--- src/rtl/fetch_unit.sv ---
// Instruction fetch stage: PC, combinational ROM address, registered instruction
// slot with valid/ready handshake, jump redirect/flush. Optional halt: FETCH_HALT_EN.
module fetch_unit #(
  parameter int               A_BITS   = 8,
  parameter int               D_BITS   = 32,
  parameter logic [A_BITS-1:0] RESET_PC = '0
) (
  input  logic              clk,
  input  logic              rst,
  output logic [A_BITS-1:0] rom_addr,
  input  logic [D_BITS-1:0] rom_data,
  output logic [D_BITS-1:0] instr,
  output logic [A_BITS-1:0] instr_pc,
  output logic              instr_valid,
  input  logic              instr_ready,
  input  logic              jump,
  input  logic [A_BITS-1:0] jump_addr,
  input  logic              halt,
  output logic              halted
);

  typedef enum logic {ST_FETCH, ST_HALTED} state_t;

  state_t              state_reg, state_next;
  logic [A_BITS-1:0]   pc_reg, pc_next;
  logic [D_BITS-1:0]   instr_reg, instr_next;
  logic [A_BITS-1:0]   instr_pc_reg, instr_pc_next;
  logic                valid_reg, valid_next;
  logic                slot_free;
  logic                halt_req;

`ifdef FETCH_HALT_EN
  assign halt_req = halt;
`else
  // Halt is ignored in this build; the port stays for interface compatibility.
  assign halt_req = 1'b0 & halt;
`endif

  assign slot_free = !valid_reg || instr_ready;

  always_ff @(posedge clk or negedge rst) begin
    if (!rst) begin
      state_reg    <= ST_FETCH;
      pc_reg       <= RESET_PC;
      instr_reg    <= '0;
      instr_pc_reg <= '0;
      valid_reg    <= 1'b0;
    end else begin
      state_reg    <= state_next;
      pc_reg       <= pc_next;
      instr_reg    <= instr_next;
      instr_pc_reg <= instr_pc_next;
      valid_reg    <= valid_next;
    end
  end

  always_comb begin
    state_next    = state_reg;
    pc_next       = pc_reg;
    instr_next    = instr_reg;
    instr_pc_next = instr_pc_reg;
    valid_next    = valid_reg;
    if (jump) begin
      // Redirect flushes the slot even if decode never took it.
      state_next = ST_FETCH;
      pc_next    = jump_addr;
      valid_next = 1'b0;
    end else begin
      case (state_reg)
        ST_FETCH: begin
          if (halt_req) begin
            state_next = ST_HALTED;
            if (slot_free) valid_next = 1'b0;
          end else if (slot_free) begin
            instr_next    = rom_data;
            instr_pc_next = pc_reg;
            valid_next    = 1'b1;
            pc_next       = pc_reg + A_BITS'(1);
          end
        end
        ST_HALTED: begin
          // Drain the pending instruction, never refill.
          if (slot_free) valid_next = 1'b0;
        end
        default: state_next = ST_FETCH;
      endcase
    end
  end

  assign rom_addr    = pc_reg;
  assign instr       = instr_reg;
  assign instr_pc    = instr_pc_reg;
  assign instr_valid = valid_reg;
  assign halted      = (state_reg == ST_HALTED);

endmodule

--- config.mk ---
export PLATFORM = asap7
export DESIGN_NAME = fetch_unit
export DESIGN_NICKNAME = d
export VERILOG_FILES = /design/src/rtl/fetch_unit.sv
export SDC_FILE = /design/constraint.sdc
export NUM_CORES = 1
export LEC_CHECK = 0
export BUFFER_PORTS_ARGS = -buffer_cell BUFx2_ASAP7_75t_R
export CORE_UTILIZATION = 50
export CORNER = TC
export DETAILED_ROUTE_END_ITERATION = 7
export GPL_ROUTABILITY_DRIVEN = 0
export PLACE_DENSITY = 0.9
export SYNTH_ARGS = -nofsm -noshare
export SYNTH_HDL_FRONTEND = slang
export SYNTH_SLANG_ARGS = --single-unit
--- constraint.sdc ---
# times in ps, capacitances in fF
create_clock -name clk -period 240 [get_ports clk]
set_input_delay 72 -clock clk [delete_from_list [all_inputs] [get_ports clk]]
set_output_delay 72 -clock clk [all_outputs]
set_load 1 [all_outputs]
==> After elaboration in Yosys (flattened, before gate mapping) <==
Cells that the tools add are included.
{ "totals": {"out_inout_bits": 50, "regBits": 50, "input_bits": 45} }
{ "op_classes": {"add_sub_neg": 1, "mux": 9, "n_reduce_logical": 6, "eq_ne": 3, "n_bitwise": 2} }
{ "op_table": {"columns": ["cell", "n"], "rows": [
  ["8-bit 2-to-1 mux", 3],
  ["8-bit by 1-bit adder with 8-bit output (second input constant)", 1],
  ["1-bit 2-to-1 mux", 5],
  ["2-bit AND reduction", 2],
  ["3-bit by 2-bit != test with 1-bit output (second input constant)", 1],
  ["3-bit != test (second input constant)", 1],
  ["3-bit AND reduction", 1],
  ["2-bit != test (second input constant)", 1],
  ["1-bit NOT", 2],
  ["1-bit one-hot mux with 2 select lines", 1],
  ["2-bit nonzero test", 1],
  ["1-bit logical NOT", 1],
  ["1-bit logical OR", 1]
]} }

==> Longest topological paths before layout <==
Gate-level depths: netlist of run 1.
{ "depth": {"depth_word": 5, "mapped_depth": 5, "depth_no_buf": 4} }

==> Worst setup path after synthesis of run 1 <==
OpenSTA, ideal clock, no wires.
{ "synth_timing": {"path_kind": "register to register", "startpoint": "reg pc_reg[1] (netlist: rom_addr[1])", "endpoint": "reg pc_reg[7] (netlist: rom_addr[7])", "arrival_ps": 221.0, "slack_ps": 10.5, "path_stages_with_launch": 5, "path_buffers": 0, "synth_period_minus_slack_ps": 229.5, "cell_sequence": "DFFASRHQNx1 > OR4x1 > OR5x1 > XNOR2x1 > AO21x2"} }
{ "synth_between": {"elab_chain_len": 4} }
{ "synth_lines": {"columns": ["element", "line", "rtl"], "rows": [
  ["from (decl)", "25", "logic [A_BITS-1:0] pc_reg, pc_next;"],
  ["from (signal assigned)", "50", "pc_reg <= pc_next;"],
  ["8-bit by 1-bit adder with 8-bit output", "78", "pc_next = pc_reg + A_BITS'(1);"],
  ["8-bit 2-to-1 mux", "74", "end else if (slot_free) begin"],
  ["8-bit 2-to-1 mux", "69", "case (state_reg)"],
  ["8-bit 2-to-1 mux", "63", "if (jump) begin"]
]} }
Every way passes these cells. The select of a mux whose other input is x is not followed.
A chain may end at the register's enable or synchronous reset.

==> Worst setup path after layout of run 1 <==
{ "layout_timing": {"startpoint": "reg pc_reg[0] (netlist: rom_addr[0])", "endpoint": "out rom_addr[0]"} }
{ "layout_rtl": {"columns": ["element", "line", "rtl"], "rows": [
  ["to (decl)", "10", "output logic [A_BITS-1:0] rom_addr,"]
]} }
No word-level cell between the ends.

==> results of run 1 <==
## cell families after synthesis
kind of cell | count (synthesis) | synth area share [%]
flip-flops | 49 | 57.4
other | 2 | 0.270
XOR/XNOR | 6 | 3.11
AO/OA/AOI/OAI | 50 | 14.1
AND/OR/NAND/NOR | 57 | 15.8
buffers and inverters | 61 | 9.28
## worst max-delay path: stages, from the launching register on
cell and delay, ps:
DFFASRHQNx1 68, BUFx3 26, INVx3 9, BUFx6f 15
## power by group
group	switching [mW]	internal [mW]
sequential	0.0106	0.228
combinational	0.0775	0.0928
clock	0.0696	0.0394
## routing by layer
metal  up-vias  GRT usage (%)
M1         948              -
M2        1295           16.6
M7           -              0
M4          53           4.69
M6           0              0
M5           0           3.62
M3         201           17.3
## cell type report
class,instances,share of cell area (%)
inverter,50,5.07
tie,50,4.81
multi-input combinational,113,23.5
tap,58,3.72
timing repair buffer,117,20.6
clock buffer,7,1.35
sequential,49,40.9
## layout by cell type, fill, tap and decap left out, types with 2 or more instances in the layout
cell and n:
BUFx2 91, DFFASRHQNx1 49, TIEHIx1 49, INVx1 43
AO21x1 39, AND2x2 38, BUFx3 26, OR3x1 10
OA21x2 8, INVx2 6, BUFx6f 4, OR4x1 3
XNOR2x1 3, XNOR2x2 3, OAI21x1 2, AND3x1 2
## metrics by stage
stage | util, % | power, mW | setup TNS (ps) | setup slack, ps | instance area (um2)
finish | 72.6 | 0.518 | -15.1 | -6.91 | 45.4
global route | 72.6 | 0.537 | -53.1 | -16.0 | 45.4
CTS | 71.5 | 0.513 | -15.2 | -9.19 | 44.7
detailed placement | 69.1 | 0.399 | 0 | 2.86 | 43.2
global placement | 69.1 | 0.397 | 0 | 7.99 | 43.2
floorplan | - | 0.337 | 0 | 10.5 | 34.5
## worst min-delay path by stage
stage	to	slack, ps
CTS	rom_addr[4]$_DFFE_PN0P_	27
global route	rom_addr[1]$_DFFE_PN0P_	23
floorplan	instr[0]$_DFFE_PN0P_	51
global placement	instr[14]$_DFFE_PN0P_	70
detailed placement	instr[20]$_DFFE_PN0P_	70
finish	rom_addr[1]$_DFFE_PN0P_	28
## what timing repair did
item | CTS | global route
pin swaps | 0 | 2
setup endpoints to repair | 8 | 26
setup buffers | 8 | 5
gates cloned | 0 | 1
resized for setup | 10 | 7
==> results.toml, run 1 <==
[cts]
numCtsBuffers = 5
cts.clk_slew.worst_paths_ps = 40
cts_sinks = 49
clock_latency_ps = 55
htreeDepth = 2
cts_tree = "built"
hold_buffers = 0
root_buffer = "BUFx2"
clock_path_buffers = 2

[grt]
grt_pass1_vias = 2498
grt_pass1_wl_um = 1100
overflow = 0
grtUsageTotal_pct = 8.57
grt_max_degree = 50

[final_layout]
nets = 431
layoutNonFillerInstCount = 444
drive_gt1_share_pct = 47.4
antenna-diode-count = 0
n_fill_cell = 338
largest_reg_flops = 32
regArea_um2 = 18.6
multiInputGateArea_um2 = 10.7
area_growth_pct = 40.4

[power]
peakVddDrop_mv = 3.24
p_leak_nw = 30.5
p_per_area_mw_per_mm2 = 11400

[status]
status = "finished with violations"
violations = "negative setup slack"

[sta]
worst_pin_slew_ps = 83.3
hold_viol = 0
hold_ws_ps = 28.5
finalSetupViolCount = 3
rsz0062_at_grt = "yes"
timing.fmax_ghz = 4.05
finalCritPeriodShare_pct = 103
relSlewSlack_pct = 74.0
fin_ws_ps = -6.91
drv_slew = 0
period_minus_slack_ps = 247
skew_ps = 5.89

[min_path]
holdPathStages = 2
hold_start = "jump_addr[1]"
hp-class = "primary input to flip-flop"

[run]
cap_violations = 0

[placed_design]
dpl.hpwl_um = 494
io_buffer_count = 92
dpl.cell_count = 423

[routing]
wl_m3_um = 323
post_drt_wl_per_cell_um = 1.51
remaining_drc_errors = 0
wl_m4_um = 96
viasPerCell = 5.62
drt_iter0_drc = 27
top_layer = "M5"
ant_nets = 0
drtPass1Iterations = 3
wl_m2_um = 207
routed_wl_um = 671
vias = 2497

[worst_setup_path]
cp.arrival_ps = 175
criticalPathCategory = "flip-flop to primary output"
crit_path_start = "rom_addr[0]$_DFFE_PN0P_"
end_kind = "primary output"
crit_end = "rom_addr[0]"
r2r_start = "instr_valid$_DFFE_PN0P_"
reg2reg_to = "instr[22]$_DFFE_PN0P_"
reg2reg_depth = 6
start_kind = "flip-flop"
worstPathRequired_ps = 168
regToRegSetupSlack_ps = 6
cp_max_fo = 3

[synth]
syn-instance-count = 225
ys_ff_latch = 49
yosys.area.top_type = "DFFASRHQNx1"
synth.area.top_cells = "DFFASRHQNx1, AO21x1, AND2x2, INVx1, OR3x1"
ys_top_cells_by_count = "DFFASRHQNx1, INVx1, AO21x1"
ys_types = 20
synth_top_area_share_pct = 57.4
avgSynthCellArea_um2 = 0.144
synth_ff_type = "DFFASRHQNx1"
async_flop_share_pct = 100
syn_area_um2 = 32.4
yosysSeqAreaShare_pct = 57.4
yosysWarnings = 1

[die]
io_pins = 95
start_util_pct = 51.7
die_x_um = 10.0
core_area_um2 = 62.6
die_h_um = 10.0
num_rows = 29
die_area_um2 = 101
No activity file was read; power rests on OpenSTA's default activity.
==> run 2, diff against run 1 <==
- PLACE_DENSITY: 0.9 -> 0.81
==> results.toml, run 2 (same netlist as run 1, synthesis figures left out) <==
[placed_design]
dpl.hpwl_um = 485
io_buffer_count = 92
dpl.cell_count = 422
placed_area_um2 = 43.2

[grt]
grt_max_degree = 50
grt_pass1_vias = 2358
grt_pass1_wl_um = 1040
grtUsageTotal_pct = 8.00
overflow = 0

[routing]
drt_iter0_drc = 58
routed_wl_um = 671
remaining_drc_errors = 0
ant_nets = 0
vias = 2440
drtPass1Iterations = 3
post_drt_wl_per_cell_um = 1.52
viasPerCell = 5.52

[sta]
relSlewSlack_pct = 74.7
hold_viol = 0
finalSetupTns_ps = -15.3
drv_slew = 0
period_minus_slack_ps = 248
finalCritPeriodShare_pct = 103
rsz0062_at_grt = "yes"
worst_pin_slew_ps = 80.8
timing.fmax_ghz = 4.03
skew_ps = 5.25
finalSetupViolCount = 3
fin_ws_ps = -8.26

[worst_setup_path]
r2r_start = "rom_addr[2]$_DFFE_PN0P_"
reg2reg_to = "rom_addr[7]$_DFFE_PN0P_"
worstPathRequired_ps = 168
slowest_delay_ps = 70
cp_max_fo = 2
criticalPathCategory = "flip-flop to primary output"
end_kind = "primary output"
start_kind = "flip-flop"
cp_cell_sequence = "BUFx3 -> INVx2 -> BUFx3"
regToRegSetupSlack_ps = 4
crit_slowest_cell = "DFFASRHQNx1"
cp.arrival_ps = 176
cp_common_cell = "BUFx3"
reg2reg_depth = 4

[cts]
numCtsBuffers = 5
cts_tree = "built"
hold_buffers = 0
htreeDepth = 2
root_buffer = "BUFx2"
clock_latency_ps = 55
cts.clk_slew.worst_paths_ps = 40
cts_sinks = 49
clock_path_buffers = 2

[power]
p_per_area_mw_per_mm2 = 11400
p_leak_nw = 30.0
peakVddDrop_mv = 2.68
total_power_mw = 0.516

[final_layout]
largest_reg_flops = 32
nets = 429
mostFrequentLayoutCells = "BUFx2, DFFASRHQNx1, TIEHIx1"
antenna-diode-count = 0
final_util_pct = 72.1
area_growth_pct = 39.5
final_common_cell = "BUFx2"
drive_gt1_share_pct = 47.1
layoutNonFillerInstCount = 442
stdcell_area_um2 = 45.1

[die]
core_area_um2 = 62.6
die_x_um = 10.0
die_area_um2 = 101
io_pins = 95
start_util_pct = 51.7
num_rows = 29
die_h_um = 10.0

[status]
status = "finished with violations"
violations = "negative setup slack"

[run]
cap_violations = 0

[min_path]
hp-class = "primary input to asynchronous set/reset pin"
run 2: changes by cell type in the layout (fill, tap and decap cells not counted):
cell and change:
BUFx3 +1, BUFx10 -1, BUFx4f -1, BUFx2 -1
run 2: how the worst max path moves through the flow:
stage	start	end	slack [ps]
final	rom_addr[1]$_DFFE_PN0P_	rom_addr[1]	-8
after global routing	rom_addr[1]$_DFFE_PN0P_	rom_addr[1]	-15
after CTS	rom_addr[0]$_DFFE_PN0P_	rom_addr[0]	-10
after detailed placement	instr_ready	instr[0]$_DFFE_PN0P_	-1
after global placement	instr_ready	instr[0]$_DFFE_PN0P_	2
after floorplan	rom_addr[1]$_DFFE_PN0P_	rom_addr[7]$_DFFE_PN0P_	10
run 2: final cells by class:
| cell class | instances | area (um2) |
|---|---|---|
| sequential | 49 | 18.6 |
| fill | 341 | 17.5 |
| multi-input combinational | 113 | 10.7 |
| clock buffer | 7 | 0.612 |
| tap | 58 | 1.69 |
| timing repair buffer | 115 | 9.07 |
| inverter | 50 | 2.30 |
| tie | 50 | 2.19 |
run 2: repair_timing:
action,4_1_cts,5_1_grt
setup endpoints to repair,8,9
setup buffers,5,8
resized for setup,10,5
pin swaps,0,1
run 2: layer usage:
metal | wire length [um] | track usage (%) | up-vias | share of wire (%)
M1 | - | - | 943 | -
M2 | 225 | 16.2 | 1264 | 34
M3 | 315 | 15.4 | 176 | 47
M4 | 72 | 3.43 | 57 | 11
M5 | 57 | 4.51 | 0 | 8.5
M6 | 0 | 0 | 0 | 0
M7 | 0 | 0 | - | 0
run 2: report_power, final:
group | switching (mW) | internal [mW] | leakage, nW
Combinational | 0.0769 | 0.0915 | 20.9
Sequential | 0.0110 | 0.228 | 8.54
Clock | 0.0692 | 0.0394 | 0.648
run 2: critical path: cells and delay by family (launching register included):
kind	cells	cell delay, ps
buf+inv	3	51
flops	1	70
run 2: through the flow:
step,hold slack (ps),setup WS [ps]
detailed placement,69.5,-1.27
finish,27.4,-8.26
floorplan,50.8,10.5
global placement,69.5,2.44
global route,26.4,-15.2
CTS,27.4,-9.62
==> run 3, diff against run 2 <==
- PLACE_DENSITY: 0.81 -> 0.88
- clock period: 240 -> 250 ps (I/O delays scaled with it)
==> results.toml, run 3 (same netlist as run 1, synthesis figures left out) <==
[routing]
wl_m4_um = 94
wl_m2_um = 219
remaining_drc_errors = 0
post_drt_wl_per_cell_um = 1.52
top_layer = "M5"
drtPass1Iterations = 3
viasPerCell = 5.57
drt_iter0_drc = 88
routed_wl_um = 670
ant_nets = 0
wl_m3_um = 307
vias = 2463

[cts]
cts_tree = "built"
cts_sinks = 49
cts.clk_slew.worst_paths_ps = 44
root_buffer = "BUFx2"
numCtsBuffers = 5
htreeDepth = 2
clock_path_buffers = 2
clock_latency_ps = 57

[grt]
grt_pass1_wl_um = 1060
grt_max_degree = 24
grt_pass1_vias = 2396
grtUsageTotal_pct = 8.17
overflow = 0

[power]
p_per_area_mw_per_mm2 = 11600
p_leak_nw = 30.1
sequentialPowerShare_pct = 43.7
total_power_mw = 0.523
peakVddDrop_mv = 2.76
power_frac_clock_pct = 25.9
p_int_mw = 0.368
power_switching_mw = 0.155
comb_power_share_pct = 30.4
switching_share_pct = 29.7

[placed_design]
dpl_worst_slack_ps = -0.531
dpl.hpwl_um = 509
placed_area_um2 = 43.2
io_buffer_count = 92
dpl.cell_count = 423

[worst_setup_path]
cp_max_fo = 2
regToRegSetupSlack_ps = 3
worstPathRequired_ps = 175
start_kind = "flip-flop"
r2r_start = "rom_addr[2]$_DFFE_PN0P_"
reg2reg_to = "rom_addr[5]$_DFFE_PN0P_"
reg2reg_depth = 6
criticalPathCategory = "flip-flop to primary output"
cp.arrival_ps = 178
end_kind = "primary output"

[die]
die_x_um = 10.0
num_rows = 29
die_area_um2 = 101
die_h_um = 10.0
io_pins = 95
start_util_pct = 51.7
core_area_um2 = 62.6

[sta]
worst_pin_slew_ps = 74.4
rsz0062_at_grt = "yes"
finalSetupTns_ps = -3.70
drv_slew = 0
hold_viol = 0
period_minus_slack_ps = 253
skew_ps = 5.84
hold_ws_ps = 16.3
relSlewSlack_pct = 76.7
timing.fmax_ghz = 3.95
finalCritPeriodShare_pct = 101
fin_ws_ps = -3.03
finalSetupViolCount = 2

[final_layout]
largest_reg_flops = 32
final_util_pct = 72.3
antenna-diode-count = 0
layoutNonFillerInstCount = 442
final_common_cell = "BUFx2"
mostFrequentLayoutCells = "BUFx2, DFFASRHQNx1, TIEHIx1"
drive_gt1_share_pct = 47.1
area_growth_pct = 39.7
stdcell_area_um2 = 45.2
nets = 428

[run]
cap_violations = 0

[status]
status = "finished with violations"
violations = "negative setup slack"

[min_path]
hp-class = "primary input to asynchronous set/reset pin"
-- run 3: layout make-up --
cell class / count / area [um2]
Inverter: 50 / 2.30
Tap cell: 58 / 1.69
Timing Repair Buffer: 114 / 8.85
Clock buffer: 8 / 0.919
Fill cell: 326 / 17.4
Multi-Input combinational cell: 113 / 10.7
Sequential cell: 49 / 18.6
Tie cell: 50 / 2.19
-- run 3: worst max path at each step --
stage / from / cells past startpoint / endpoint
2_1_floorplan: rom_addr[1]$_DFFE_PN0P_ / 4 / rom_addr[7]$_DFFE_PN0P_
3_3_place_gp: instr_ready / 6 / instr[13]$_DFFE_PN0P_
3_5_place_dp: instr_ready / 6 / instr[14]$_DFFE_PN0P_
4_1_cts: rom_addr[0]$_DFFE_PN0P_ / 3 / rom_addr[0]
5_1_grt: rom_addr[1]$_DFFE_PN0P_ / 3 / rom_addr[1]
6_report: rom_addr[1]$_DFFE_PN0P_ / 3 / rom_addr[1]
-- run 3: critical path: stages, from the launching register on --
cell	delay, ps
DFFASRHQNx1	69
BUFx3	25
INVx2	9
BUFx3	17
-- run 3: what timing repair did --
action / 4_1_cts / 5_1_grt
endpoints found under the setup margin: 5 / 8
setup buffers: 4 / 7
hold buffers: 0 / 0
resized for setup: 5 / 5
pin swaps: 0 / 3
-- run 3: power groups by stage --
stage          sequential [mW]  combinational (mW)  clock, mW
6_report                 0.229               0.159      0.136
5_1_grt                  0.230               0.167      0.144
4_1_cts                  0.228               0.154      0.137
3_5_place_dp             0.236               0.148          0
3_3_place_gp             0.235               0.146          0
2_1_floorplan            0.236              0.0876          0
-- run 3: metal layers --
layer,vias up,track usage [%]
M1,942,-
M2,1264,16.6
M3,204,15.9
M4,53,4.20
M5,0,3.70
M6,0,0
M7,-,0
